`src/rtl/xor_fold_unit.sv`:
```
// xor_fold_unit: single-beat XOR/XNOR operations and multi-beat XOR folding
// behind a ready/valid handshake. Results are registered together with their
// even parity and the number of beats that contributed to them.
module xor_fold_unit #(
    parameter int WIDTH = 8,
    parameter int CNTW  = 8
) (
    input  logic             CLK,
    input  logic             RST,
    input  logic             IN_VALID,
    output logic             IN_READY,
    input  logic [1:0]       OP,
    input  logic             IN_LAST,
    input  logic [WIDTH-1:0] IN0,
    input  logic [WIDTH-1:0] IN1,
    output logic             OUT_VALID,
    input  logic             OUT_READY,
    output logic [WIDTH-1:0] OUT0,
    output logic             OUT_PAR,
    output logic [CNTW-1:0]  OUT_CNT
);

    typedef enum logic [0:0] {
        ST_IDLE = 1'b0,
        ST_FOLD = 1'b1
    } state_t;

    localparam logic [CNTW-1:0] CNT_ONE = {{(CNTW-1){1'b0}}, 1'b1};
    localparam logic [CNTW-1:0] CNT_MAX = {CNTW{1'b1}};

    // Even parity of a data word (XOR reduction).
    function automatic logic parity_of(input logic [WIDTH-1:0] d);
        return ^d;
    endfunction

    // Beat counter increment that sticks at all-ones instead of wrapping.
    function automatic logic [CNTW-1:0] sat_inc(input logic [CNTW-1:0] c);
        logic [CNTW-1:0] r;
        if (c == CNT_MAX) begin
            r = c;
        end else begin
            r = c + CNT_ONE;
        end
        return r;
    endfunction

    state_t           state_r;
    logic [WIDTH-1:0] acc_r;
    logic [CNTW-1:0]  cnt_r;
    logic             out_valid_r;
    logic [WIDTH-1:0] out0_r;
    logic             out_par_r;
    logic [CNTW-1:0]  out_cnt_r;

    logic             accept_s;
    logic             produce_s;
    logic [WIDTH-1:0] result_s;
    logic [CNTW-1:0]  res_cnt_s;
    state_t           state_nxt_s;
    logic [WIDTH-1:0] acc_nxt_s;
    logic [CNTW-1:0]  cnt_nxt_s;

    // The output register can take a new result whenever it is empty or being drained.
    assign IN_READY  = !out_valid_r | OUT_READY;
    assign accept_s  = IN_VALID & IN_READY;

    assign OUT_VALID = out_valid_r;
    assign OUT0      = out0_r;
    assign OUT_PAR   = out_par_r;
    assign OUT_CNT   = out_cnt_r;

    // Decode the accepted beat into a result and the next fold state.
    always_comb begin
        produce_s   = 1'b0;
        result_s    = {WIDTH{1'b0}};
        res_cnt_s   = {CNTW{1'b0}};
        state_nxt_s = state_r;
        acc_nxt_s   = acc_r;
        cnt_nxt_s   = cnt_r;
        if (accept_s) begin
            case (state_r)
                ST_IDLE: begin
                    case (OP)
                        2'b01: begin
                            produce_s = 1'b1;
                            result_s  = ~(IN0 ^ IN1);
                            res_cnt_s = CNT_ONE;
                        end
                        2'b10: begin
                            if (IN_LAST) begin
                                produce_s = 1'b1;
                                result_s  = IN0;
                                res_cnt_s = CNT_ONE;
                            end else begin
                                acc_nxt_s   = IN0;
                                cnt_nxt_s   = CNT_ONE;
                                state_nxt_s = ST_FOLD;
                            end
                        end
                        // XOR, and the reserved code which aliases to XOR.
                        default: begin
                            produce_s = 1'b1;
                            result_s  = IN0 ^ IN1;
                            res_cnt_s = CNT_ONE;
                        end
                    endcase
                end
                ST_FOLD: begin
                    // OP is ignored inside a packet; every beat is fold data.
                    if (IN_LAST) begin
                        produce_s   = 1'b1;
                        result_s    = acc_r ^ IN0;
                        res_cnt_s   = sat_inc(cnt_r);
                        acc_nxt_s   = {WIDTH{1'b0}};
                        cnt_nxt_s   = {CNTW{1'b0}};
                        state_nxt_s = ST_IDLE;
                    end else begin
                        acc_nxt_s = acc_r ^ IN0;
                        cnt_nxt_s = sat_inc(cnt_r);
                    end
                end
                default: begin
                    state_nxt_s = ST_IDLE;
                end
            endcase
        end else begin
            produce_s = 1'b0;
        end
    end

    // Fold state: accumulator, beat count and packet phase; reset drops a partial packet.
    always_ff @(posedge CLK) begin
        if (RST) begin
            state_r <= ST_IDLE;
            acc_r   <= {WIDTH{1'b0}};
            cnt_r   <= {CNTW{1'b0}};
        end else begin
            state_r <= state_nxt_s;
            acc_r   <= acc_nxt_s;
            cnt_r   <= cnt_nxt_s;
        end
    end

    // Output register: load on a new result, clear after a transfer, otherwise hold.
    always_ff @(posedge CLK) begin
        if (RST) begin
            out_valid_r <= 1'b0;
            out0_r      <= {WIDTH{1'b0}};
            out_par_r   <= 1'b0;
            out_cnt_r   <= {CNTW{1'b0}};
        end else if (produce_s) begin
            out_valid_r <= 1'b1;
            out0_r      <= result_s;
            out_par_r   <= parity_of(result_s);
            out_cnt_r   <= res_cnt_s;
        end else if (OUT_READY) begin
            out_valid_r <= 1'b0;
        end else begin
            out_valid_r <= out_valid_r;
        end
    end

endmodule

```
`config.mk`:
```
export PLATFORM = ihp-sg13g2
export DESIGN_NAME = xor_fold_unit
export DESIGN_NICKNAME = d
export VERILOG_FILES = /design/src/rtl/xor_fold_unit.sv
export SDC_FILE = /design/constraint.sdc
export NUM_CORES = 1
export LEC_CHECK = 0
export BUFFER_PORTS_ARGS = -buffer_cell sg13g2_buf_4
export CAP_MARGIN = 5
export CORE_MARGIN = 20
export CORE_UTILIZATION = 30
export CTS_CLUSTER_DIAMETER = 120
export CTS_CLUSTER_SIZE = 7
export DETAILED_ROUTE_END_ITERATION = 16
export GPL_ROUTABILITY_DRIVEN = 0
export PLACE_DENSITY_LB_ADDON = 0.12
export SETUP_SLACK_MARGIN = 0.5
export SYNTH_ARGS = -nofsm -noshare
export SYNTH_HDL_FRONTEND = slang
export SYNTH_SLANG_ARGS = --single-unit
export TNS_END_PERCENT = 10
```
`constraint.sdc`:
```
create_clock -name CLK -period 1.34 [get_ports CLK]
set_input_delay 0.201 -clock CLK [delete_from_list [all_inputs] [get_ports CLK]]
set_output_delay 0.201 -clock CLK [all_outputs]
set_load 0.05 [all_outputs]
```
### Yosys cells after proc, flatten, opt, wreduce, memory -nomap -nowiden

Cells that the tools add are included.

* add/subtract/negate cells: 1
* eq/ne operators: 5
* multiplexer cells: 28
* bitwise logic cells: 6
* reduce and logical (&&, ||, !) cells: 4

Operators with widths (number)
* 8-bit two-way mux: 12
* 8-bit case mux with 2 select lines: 5
* 8-bit bitwise XOR: 2
* 1-bit two-way mux: 9
* 8-bit by 1-bit adder with 8-bit output, second input constant: 1
* 8-bit equality test, second input constant: 1
* 8-bit NOT: 1
* 8-bit XOR reduction: 1
* 1-bit case mux with 2 select lines: 2
* 3-bit AND reduction: 1
* 2-bit by 1-bit equality test with 1-bit output, second input constant: 1
* 2-bit equality test, second input constant: 1
* 2-bit by 1-bit inequality test with 1-bit output, second input constant: 1
* 2-bit inequality test, second input constant: 1
* 2-bit nonzero test: 1
* 1-bit AND: 1
* 1-bit logical NOT: 1
* 1-bit NOT: 1
* 1-bit OR: 1

* flip-flop bits (word level): 35
* input bits: 23
* output and inout bits: 19
* logic and storage cells: 51

### Depth between registers and ports, before layout

Gate-level depths: netlist of run 1.

* depth in word-level cells: 6
* depth in mapped cells: 10
* gate-level depth less buffers: 8

### Least setup slack after synthesis of run 1

OpenSTA, ideal clock, no wires.

* kind: reg-to-reg
* start point: reg out_valid_r, in the netlist OUT_VALID
* end point: reg out0_r[1], in the netlist OUT0[1]
* library setup time: 0.124 ns
* data arrival time: 1.311 ns
* data required time: 1.216 ns
* setup slack: -0.095 ns
* cell stages (with the launch flop): 8
* buffers on the path: 2
* clock period less this slack: 1.435 ns
* cells stage by stage: dfrbpq_1 -> nand2b_1 -> nand2_2 -> nor2b_1 -> buf_1 -> buf_2 -> o21ai_1 -> nor2_1

* longest elaborated chain between the ends: 4
* elaborated cells between the ends (all ways): 5
* those cells by class: mux (2); bitwise (2); reduce/logical (1)

Ends and longest elaborated chain
* start: declaration: RTL line 50 `logic out_valid_r;`
* start signal: assignment: RTL line 159 `out_valid_r <= out_valid_r;`
* 1-bit logical NOT *: RTL line 64 `assign IN_READY = !out_valid_r | OUT_READY;`
* 1-bit OR *: RTL line 64
* net IN_READY: RTL line 11 `output logic IN_READY,`
* 1-bit AND *: RTL line 65 `assign accept_s = IN_VALID & IN_READY;`
* 8-bit two-way mux / 1-bit two-way mux (equally long branches): RTL line 80 `if (accept_s) begin`
* end signal: assignment: RTL line 148 `out0_r <= {WIDTH{1'b0}};`
* end signal: assignment: RTL line 153 `out0_r <= result_s;`
* end: declaration: RTL line 51 `logic [WIDTH-1:0] out0_r;`

The timed path passes the listed nets; every way through them passes the cells marked *.
A chain may end at the register's enable or synchronous reset.

### Worst setup path after layout of run 1

* start point: reg cnt_r[0]
* end point: reg cnt_r[6]

* longest elaborated chain between the ends: 4
* elaborated cells between the ends (all ways): 5
* those cells by class: add/sub (1); eq/ne (1); mux (3)

Ends and longest elaborated chain
* start: declaration: RTL line 49 `logic [CNTW-1:0] cnt_r;`
* start signal: assignment: RTL line 136 `cnt_r <= {CNTW{1'b0}};`
* start signal: assignment: RTL line 140 `cnt_r <= cnt_nxt_s;`
* 8-bit by 1-bit adder with 8-bit output / 8-bit equality test (equally long branches): RTL line 42, 39
* 8-bit two-way mux *
* 8-bit two-way mux *: RTL line 110 `if (IN_LAST) begin`
* 8-bit case mux with 2 select lines *: RTL line 81 `case (state_r)`

Every way passes the cells marked *; elsewhere a longest branch is shown, timed or not.

==> qor.yml, run 1 <==
worst_setup_path:
  path_class: "flop to flop"
  crit_path_frequent_cell: "and2_2"
  rrSetupSlack_ns: 0.12
  cp.depth: 9
  worstPathRequired_ns: 1.45
  startpoint_type: "flop"
  crit_path_max_fanout: 3
  r2r_start: "cnt_r[0]"
  timing.rr.end: "cnt_r[6]"
  cp_num_buf_inv: 1
  arrival_ns: 1.34
  cp-end-kind: "flop"
  r2r_cells: 9
  slowest_delay_ns: 0.19
  cp_slowest_cell: "dfrbpq_2"
  path_cells: "and2_2, and2_2, and2_2, and3_2, buf_1, and2_1, nor2b_2, o21ai_1, and2_1"
  critical_path.top_delay_family: "simple AND/OR/NAND/NOR gates"
global_routing:
  grt_overflow: 0
  grt_pass1_wl_um: 14590
  antenna_found_initial: 0
  grt_max_degree: 9
  first_global_vias: 2408
  grt_use_total: 0.05208
power_and_ir_drop:
  pwr_density_cell_nw_per_um2: 445.2
  p_leak_nw: 493.3
  ir_drop_mv: 6.959
cts:
  clkLatencyLatePin_ns: 0.23
  cts_tree: "done"
  htree_levels: 3
  cts.hold.buffers_added: 0
  cts-root-buf: "buf_4"
  cts_buffers: 9
  ctsLongestPathBuffers: 2
  clk_pin_slew_ns: 0.04
  cts_num_sinks: 35
layout:
  seq_area_um2: 1724
  layout-drive-gt1-share: 0.2262
  nets: 460
  area_growth_pct: 38.33
  final_common_cell: "buf_4"
  final_util: 0.4340
  mostFrequentLayoutCells: "buf_4 (57), buf_1 (54), o21ai_1 (43)"
  n_antenna_cell: 0
  multi_input_area_um2: 2266
  nFillCells: 883
routing:
  final_antenna_net_count: 0
  first_iter_violations: 61
  vias: 2307
  metal4_length_um: 45
  wirelength_um: 9047
  route.metal3.wl_um: 4311
  drt-vias-per-instance: 5.219
  drtPass1Iterations: 4
  wl_per_cell_um: 20.47
  wl_metal2_um: 4690
  drt_drc_violations_left: 0
timing:
  fmax_ghz: 0.8181
  fin_crit_sh: 0.9123
  tightest_slew_ns: 0.2247
  slew_violations: 0
  timing.hold.ws_ns: 0.1320
  slew_headroom: 0.9104
  rsz0062_at_grt: "true"
  finalHoldViolCount: 0
  setup_violations: 0
  drv_fanout: 0
  final.setup_skew_ns: 0.004771
  fin_ws_ns: 0.1176
  min_period_ns: 1.222
hold_path:
  whs_path_depth: 2
  holdCritPathClass: "primary input to flop"
  min_from: "RST"
  min_to: "OUT_VALID"
floorplanning:
  tap_cells: 0
  coreArea_um2: 13340
  die_area_um2: 24990
  initial_core_util: 0.3137
  ioPinCount: 42
  die_w_um: 158.1
  num_rows: 30
  die_y_um: 158.1
yosys:
  yosys-top-cells-area: "dfrbpq_1 (41%), o21ai_1 (9.3%), nor2_1 (7.3%)"
  ys_warn_count: 1
  ys_types: 31
  syn_area_um2: 4184
  avgSynthCellArea_um2: 14.09
  yosys_register_bits: 35
  synthCells: 297
  yosysTopAreaCell: "dfrbpq_1"
  ys_seq_area_frac: 0.4099
  yosysTopAreaCellShare: 0.4099
place:
  place_ws_ns: -0.03637
  place_hpwl_um: 7066
  portBuffers: 41
run_status:
  status: "completed"
job:
  drv_cap: 0
[flip-flops by register name, summed over array words and instances, names as in the netlist]
register	count
OUT0	8
OUT_CNT	8
acc_r	8
cnt_r	8
OUT_PAR	1
OUT_VALID	1
state_r	1
[what timing repair did]
action	4_1_cts	5_1_grt
pin swaps	3	8
setup buffers	7	16
setup endpoints to repair	36	37
resized for setup	8	14
[layout make-up]
class / instances / area share
tie cells: 35 / 0.04389
repair buffers: 112 / 0.2219
clock inverters: 5 / 0.004702
multi-input cells: 228 / 0.3915
flip-flops and latches: 35 / 0.2978
inverters: 16 / 0.01505
clock buffers: 11 / 0.02508
[how the worst max path moves through the flow]
| stage | slack [ns] | end | start |
|---|---|---|---|
| global placement | -0.02 | OUT_PAR | OP[0] |
| global route | 0.05 | cnt_r[1] | cnt_r[0] |
| CTS | 0.14 | cnt_r[1] | cnt_r[1] |
| floorplan | 0.1 | cnt_r[6] | cnt_r[0] |
| detailed placement | -0.04 | OUT_PAR | OP[1] |
| finish | 0.12 | cnt_r[6] | cnt_r[0] |
[cell families (layout without fill, tap and decap cells)]
family / after synthesis / count (layout) / synth area share
mux: 1 / 1 / 0.004337
buf+inv: 33 / 144 / 0.06636
compound gates: 84 / 84 / 0.1941
xor+xnor: 26 / 26 / 0.09022
other cells: 1 / 35 / 0.001735
simple gates: 117 / 117 / 0.2334
flops: 35 / 35 / 0.4099
[Yosys cell counts]
cell type      count
a21oi_1           16
buf_2              4
buf_8              1
nor3_1            16
nor2_1            42
nor2_2             1
and2_2             3
tiehi              1
a21o_1             3
buf_1              6
nand2_1           25
nor2b_2            2
nand2_2            3
nand4_1            1
nand2b_1           3
or3_1              1
and3_2             1
o21ai_1           43
nand3_1           12
nor2b_1            3
dlygate4sd2_1      1
nor3_2             1
a22oi_1           22
and2_1             2
buf_4              5
xor2_1            10
inv_1             16
xnor2_1           16
dfrbpq_1          35
or2_1              1
mux2_1             1
[per-layer routing]
layer / vias up / GRT usage / share of wire
Metal1: 1289 / - / -
Metal2: 1006 / 0.1213 / 0.52
Metal3: 12 / 0.09018 / 0.48
Metal4: 0 / 0 / 0.0050
Metal5: - / 0 / 0
[per-stage QoR]
step | power, mW | TNS, ns | instance area, um2 | instances
global placement | 2.020 | -0.01713 | 5338 | 403
detailed placement | 2.021 | -0.03637 | 5338 | 403
CTS | 2.594 | 0 | 5601 | 426
floorplan | 1.823 | 0 | 4511 | 331
global route | 2.705 | 0 | 5788 | 442
finish | 2.577 | 0 | 5788 | 442
[report_power, final]
group / internal (mW) / switching, mW
clock network: 0.274 / 0.276
logic: 0.245 / 0.286
registers: 1.47 / 0.0217
No activity file was read; power rests on OpenSTA's default activity.
==> run 2: changes to the inputs <==
Settings changed: ABC_AREA set to 1, CAP_MARGIN 5 to 15.
==> qor.yml, run 2 <==
run_status:
  status: "completed"  # unchanged
routing:
  wirelength_um: 8503  # was 9047 um
  final_antenna_net_count: 0  # unchanged
  first_iter_violations: 53  # was 61
  drt_drc_violations_left: 0  # unchanged
  drt-vias-per-instance: 5.133  # was 5.219
  vias: 2084  # was 2307
  drtPass1Iterations: 4  # unchanged
  wl_per_cell_um: 20.94  # was 20.47 um
timing:
  fin_crit_sh: 0.8732  # was 0.9123
  tightest_slew_ns: 0.1951  # was 0.2247 ns
  slew_violations: 0  # unchanged
  setup_violations: 0  # unchanged
  finalHoldViolCount: 0  # unchanged
  final.setup_skew_ns: 0.008009  # was 0.004771 ns
  fmax_ghz: 0.8546  # was 0.8181 GHz
  slew_headroom: 0.9222  # was 0.9104
  rsz0062_at_grt: "true"  # unchanged
  drv_fanout: 0  # unchanged
  min_period_ns: 1.170  # was 1.222 ns
  tns_ns: 0  # unchanged
yosys:
  yosys-top-cells-area: "dfrbpq_1 (42%), nand2_1 (12%), a22oi_1 (6.2%)"  # was dfrbpq_1 (41%), o21ai_1 (9.3%), nor2_1 (7.3%)
  syn_area_um2: 4039  # was 4184 um2
  yosysTopAreaCellShare: 0.4246  # was 0.4099
  ys_seq_area_frac: 0.4246  # was 0.4099
  synthCells: 288  # was 297
  synth.most_common_cell: "nand2_1"  # was o21ai_1
  yosysTopAreaCell: "dfrbpq_1"  # unchanged
  yosys_register_bits: 35  # unchanged
  avgSynthCellArea_um2: 14.02  # was 14.09 um2
  ys_types: 24  # was 31
  yosys-top-cells-count: "nand2_1 (65), dfrbpq_1 (35), nor2_1 (26), a21oi_1 (25), a22oi_1 (23)"  # was o21ai_1 (43), nor2_1 (42), dfrbpq_1 (35), nand2_1 (25), a22oi_1 (22)
  ys_warn_count: 1  # unchanged
  yosys_most_used_dff: "dfrbpq_1"  # unchanged
cts:
  clk_pin_slew_ns: 0.05  # was 0.04 ns
  cts_tree: "done"  # unchanged
  clkLatencyLatePin_ns: 0.23  # about the same
  cts-root-buf: "buf_4"  # unchanged
  cts_num_sinks: 35  # unchanged
  ctsLongestPathBuffers: 2  # unchanged
  htree_levels: 3  # unchanged
  cts_buffers: 9  # unchanged
  cts.hold.buffers_added: 0  # unchanged
place:
  place_hpwl_um: 6720  # was 7066 um
  placedCellCount: 383  # was 403
  portBuffers: 41  # unchanged
  dpl_cell_area_um2: 5062  # was 5338 um2
worst_setup_path:
  r2r_start: "cnt_r[0]"  # unchanged
  rrSetupSlack_ns: 0.17  # was 0.12 ns
  r2r_cells: 10  # was 9
  timing.rr.end: "cnt_r[6]"  # unchanged
  worstPathRequired_ns: 1.44  # was 1.45 ns
  crit_path_max_fanout: 7  # was 3
  arrival_ns: 1.27  # was 1.34 ns
  startpoint_type: "flop"  # unchanged
  path_class: "flop to flop"  # unchanged
  cp-end-kind: "flop"  # unchanged
layout:
  nets: 426  # was 460
  mostFrequentLayoutCells: "nand2_1 (62), buf_4 (52), tiehi (35)"  # was buf_4 (57), buf_1 (54), o21ai_1 (43)
  n_antenna_cell: 0  # unchanged
  final_common_cell: "nand2_1"  # was buf_4
  final_cells: 406  # was 442
  finalInstanceArea_um2: 5311  # was 5788 um2
  area_growth_pct: 31.49  # was 38.33%
  layout-drive-gt1-share: 0.2094  # was 0.2262
floorplanning:
  die_area_um2: 24350  # was 24990 um2
  ioPinCount: 42  # unchanged
  initial_core_util: 0.3185  # was 0.3137
  coreArea_um2: 12680  # was 13340 um2
  num_rows: 29  # was 30
  die_w_um: 156.0  # was 158.1 um
  die_y_um: 156.0  # was 158.1 um
  tap_cells: 0  # unchanged
global_routing:
  first_global_vias: 2274  # was 2408
  antenna_found_initial: 0  # unchanged
  grt_overflow: 0  # unchanged
  grt_max_degree: 9  # unchanged
  grt_use_total: 0.05168  # was 0.05208
  grt_pass1_wl_um: 14070  # was 14590 um
hold_path:
  holdCritPathClass: "primary input to flop"  # unchanged
  min_to: "cnt_r[0]"  # was OUT_VALID
  min_from: "RST"  # unchanged
  whs_path_depth: 4  # was 2
power_and_ir_drop:
  ir_drop_mv: 11.65  # was 6.959 mV
  pwr_density_cell_nw_per_um2: 473.3  # was 445.2 nW/um2
  switching_share: 0.2264  # was 0.2267
  p_seq_frac: 0.595  # was 0.580
  switchingPower_mw: 0.5691  # was 0.5841 mW
  power.share.clock: 0.208  # was 0.214
  intPower_mw: 1.944  # was 1.992 mW
  p_comb_frac: 0.197  # was 0.206
  p_leak_nw: 481.6  # was 493.3 nW
job:
  drv_cap: 0  # unchanged
-- run 2: worst max-delay path by stage --
stage | slack [ns] | depth (start not counted) | startpoint | endpoint
3_3_place_gp | 0.04 | 15 | OP[1] | OUT_PAR
2_1_floorplan | 0.13 | 7 | OUT_VALID | OUT0[0]
4_1_cts | 0.20 | 10 | cnt_r[0] | cnt_r[6]
5_1_grt | 0.09 | 10 | cnt_r[1] | cnt_r[6]
3_5_place_dp | 0.02 | 15 | OP[1] | OUT_PAR
6_report | 0.17 | 10 | cnt_r[0] | cnt_r[6]
-- run 2: area by class of cell --
| cell class | count | area, um2 |
|---|---|---|
| Clock inverter | 5 | 27.22 |
| Sequential cell | 35 | 1720 |
| Timing Repair Buffer | 78 | 918.1 |
| Clock buffer | 9 | 130.6 |
| Multi-Input combinational cell | 224 | 2141 |
| Inverter | 20 | 119.8 |
| Tie cell | 35 | 254.0 |
| Fill cell | 824 | 7370 |
-- run 2: metrics by stage --
step                setup slack [ns]  utilization  power (mW)  hold WS [ns]
floorplan                     0.1290            -       1.844        0.2890
global placement             0.03724       0.3992       2.013        0.3035
detailed placement           0.02140       0.3992       2.012        0.3102
CTS                           0.1982       0.4159       2.546        0.1893
global route                 0.09057       0.4188       2.646        0.1847
finish                        0.1699       0.4188       2.514        0.1960
-- run 2: kinds of logic after synthesis --
| kind of cell | Yosys count | share of synthesized area |
|---|---|---|
| buffers and inverters | 28 | 0.04988 |
| XOR/XNOR | 32 | 0.1150 |
| AND/OR/NAND/NOR | 127 | 0.2512 |
| AO/OA/AOI/OAI | 65 | 0.1575 |
| flip-flops | 35 | 0.4246 |
| other | 1 | 0.001797 |
-- run 2: what timing repair did --
item,CTS,global route
pin swaps,3,6
endpoints found under the setup margin,36,37
resized for setup,6,2
setup buffers,5,4
-- run 2: power groups by stage --
stage          Sequential (mW)  Clock [mW]  Combinational [mW]
6_report                  1.50       0.523               0.495
3_5_place_dp              1.51           0               0.498
3_3_place_gp              1.51           0               0.500
2_1_floorplan             1.55           0               0.290
4_1_cts                   1.50       0.548               0.501
5_1_grt                   1.50       0.590               0.557
-- run 2: worst max-delay path, stage by stage, from the launching register on --
cell and delay [ns]:
dfrbpq_2 0.20, nand2_2 0.05, nor2_2 0.07, and2_1 0.11, nand2_2 0.06, nor2_2 0.07, and2_1 0.11, nand2_2 0.12
o21ai_1 0.10, nand2_1 0.10, a21oi_2 0.07
-- run 2: metal layers --
| layer | vias up | global-route usage | wire, um |
|---|---|---|---|
| Metal5 | - | 0 | 0 |
| Metal4 | 0 | 0 | 24 |
| Metal3 | 12 | 0.08041 | 3709 |
| Metal2 | 891 | 0.1325 | 4768 |
| Metal1 | 1181 | - | - |
==> run 3: changes to the inputs <==
Settings changed: RECOVER_POWER set to 25.
==> qor.yml, run 3 (synthesized netlist as in run 2, its figures left out) <==
run_status:
  status: "completed"  # unchanged
cts:
  cts_num_sinks: 35  # unchanged
  cts_buffers: 9  # unchanged
  cts-root-buf: "buf_4"  # unchanged
  ctsLongestPathBuffers: 2  # unchanged
  htree_levels: 3  # unchanged
  cts_tree: "done"  # unchanged
  clk_pin_slew_ns: 0.05  # about the same
  clkLatencyLatePin_ns: 0.23  # about the same
timing:
  finalHoldViolCount: 0  # unchanged
  rsz0062_at_grt: "true"  # unchanged
  min_period_ns: 1.170  # about the same
  tns_ns: 0  # unchanged
  drv_fanout: 0  # unchanged
  fin_crit_sh: 0.8732  # about the same
  slew_violations: 0  # unchanged
  final.setup_skew_ns: 0.008026  # was 0.008009 ns
  tightest_slew_ns: 0.2260  # was 0.1951 ns
  slew_headroom: 0.9099  # was 0.9222
  setup_violations: 0  # unchanged
  fmax_ghz: 0.8546  # about the same
global_routing:
  first_global_vias: 2274  # unchanged
  antenna_found_initial: 0  # unchanged
  grt_max_degree: 9  # unchanged
  grt_overflow: 0  # unchanged
  grt_use_total: 0.05168  # unchanged
  grt_pass1_wl_um: 14070  # unchanged
job:
  drv_cap: 0  # unchanged
power_and_ir_drop:
  switchingPower_mw: 0.5680  # was 0.5691 mW
  p_leak_nw: 484.1  # was 481.6 nW
  ir_drop_mv: 11.65  # about the same
  power.share.clock: 0.209  # was 0.208
  p_seq_frac: 0.598  # was 0.595
  pwr_density_cell_nw_per_um2: 479.6  # was 473.3 nW/um2
  intPower_mw: 1.934  # was 1.944 mW
  switching_share: 0.2270  # was 0.2264
  p_comb_frac: 0.193  # was 0.197
  power_mw: 2.502  # was 2.514 mW
worst_setup_path:
  endpoint: "cnt_r[6]"  # unchanged
  crit_path_max_fanout: 7  # unchanged
  worstPathRequired_ns: 1.44  # about the same
  r2r_cells: 10  # unchanged
  slowest_delay_ns: 0.20  # about the same
  cp_slowest_cell: "dfrbpq_2"  # unchanged
  path_cells: "nand2_2, nor2_2, and2_1, nand2_2, nor2_2, and2_1, nand2_2, o21ai_1, nand2_1, a21oi_2"  # unchanged
  cp-end-kind: "flop"  # unchanged
  r2r_start: "cnt_r[0]"  # unchanged
  crit_path_frequent_cell: "nand2_2"  # unchanged
  startpoint_type: "flop"  # unchanged
  rrSetupSlack_ns: 0.17  # about the same
  path_class: "flop to flop"  # unchanged
  cp-startpoint: "cnt_r[0]"  # unchanged
  arrival_ns: 1.27  # about the same
  timing.rr.end: "cnt_r[6]"  # unchanged
place:
  place_hpwl_um: 6720  # unchanged
  placedCellCount: 383  # unchanged
  portBuffers: 41  # unchanged
routing:
  wl_metal2_um: 4772  # was 4768 um
  metal4_length_um: 23  # was 24 um
  wirelength_um: 8522  # was 8503 um
  drtPass1Iterations: 4  # unchanged
  drt-vias-per-instance: 5.128  # was 5.133
  route.metal3.wl_um: 3726  # was 3709 um
  first_iter_violations: 59  # was 53
  vias: 2082  # was 2084
  wl_per_cell_um: 20.99  # was 20.94 um
  final_antenna_net_count: 0  # unchanged
  drt_drc_violations_left: 0  # unchanged
layout:
  final_cells: 406  # unchanged
  nets: 426  # unchanged
  mostFrequentLayoutCells: "nand2_1 (62), buf_1 (42), buf_4 (39)"  # was nand2_1 (62), buf_4 (52), tiehi (35)
  final_common_cell: "nand2_1"  # unchanged
  n_antenna_cell: 0  # unchanged
  area_growth_pct: 29.16  # was 31.49%
  layout-drive-gt1-share: 0.1773  # was 0.2094
floorplanning:
  die_w_um: 156.0  # unchanged
  initial_core_util: 0.3185  # unchanged
  die_area_um2: 24350  # unchanged
  num_rows: 29  # unchanged
  ioPinCount: 42  # unchanged
  coreArea_um2: 12680  # unchanged
  die_y_um: 156.0  # unchanged
  tap_cells: 0  # unchanged
hold_path:
  holdCritPathClass: "primary input to flop"  # unchanged
run 3: cell types whose count changed in the layout (fill, tap and decap cells not counted):
cell,change
buf_4,-13
buf_1,+13
run 3: worst min-delay path by stage:
stage	startpoint	endpoint	depth (start not counted)
final	RST	cnt_r[0]	4
after global routing	RST	cnt_r[0]	4
after CTS	RST	cnt_r[0]	4
after detailed placement	cnt_r[3]	cnt_r[3]	2
after global placement	cnt_r[3]	cnt_r[3]	2
after floorplan	cnt_r[6]	cnt_r[6]	2
run 3: per-stage QoR:
stage / hold slack [ns] / utilization / cell area (um2) / setup slack (ns)
floorplan: 0.2890 / - / 4331 / 0.1290
global placement: 0.3035 / 0.3992 / 5062 / 0.03724
detailed placement: 0.3102 / 0.3992 / 5062 / 0.02140
CTS: 0.1893 / 0.4159 / 5274 / 0.1982
global route: 0.1847 / 0.4114 / 5216 / 0.09057
finish: 0.1960 / 0.4114 / 5216 / 0.1699
run 3: what timing repair did:
item                       in CTS  in global routing
hold buffers                    0                  0
pin swaps                       3                  6
resized for setup               6                  2
setup buffers                   5                  4
setup endpoints to repair      36                 37
run 3: metal layers:
metal | GRT usage | up-vias | part of all wire
Metal3 | 0.08041 | 10 | 0.44
Metal4 | 0 | 0 | 0.0027
Metal5 | 0 | - | 0
Metal2 | 0.1325 | 891 | 0.56
Metal1 | - | 1181 | -
run 3: cell type report:
cell class              instances  area [um2]
fillers                       832        7464
repair buffers                 78       823.7
inverters                      20       119.8
flip-flops and latches         35        1720
multi-input cells             224        2141
tie cells                      35       254.0
clock buffers                   9       130.6
clock inverters                 5       27.22
run 3: power groups by stage:
stage               logic (mW)  clock network (mW)  registers [mW]
finish                   0.484               0.523            1.50
global route             0.547               0.590            1.50
global placement         0.500                   0            1.51
detailed placement       0.498                   0            1.51
CTS                      0.501               0.548            1.50
floorplan                0.290                   0            1.55
run 3: critical path, delay by kind of cell (launching register included):
family | cells | cell delay (ns)
simple gates | 8 | 0.69
flops | 1 | 0.20
compound gates | 2 | 0.17
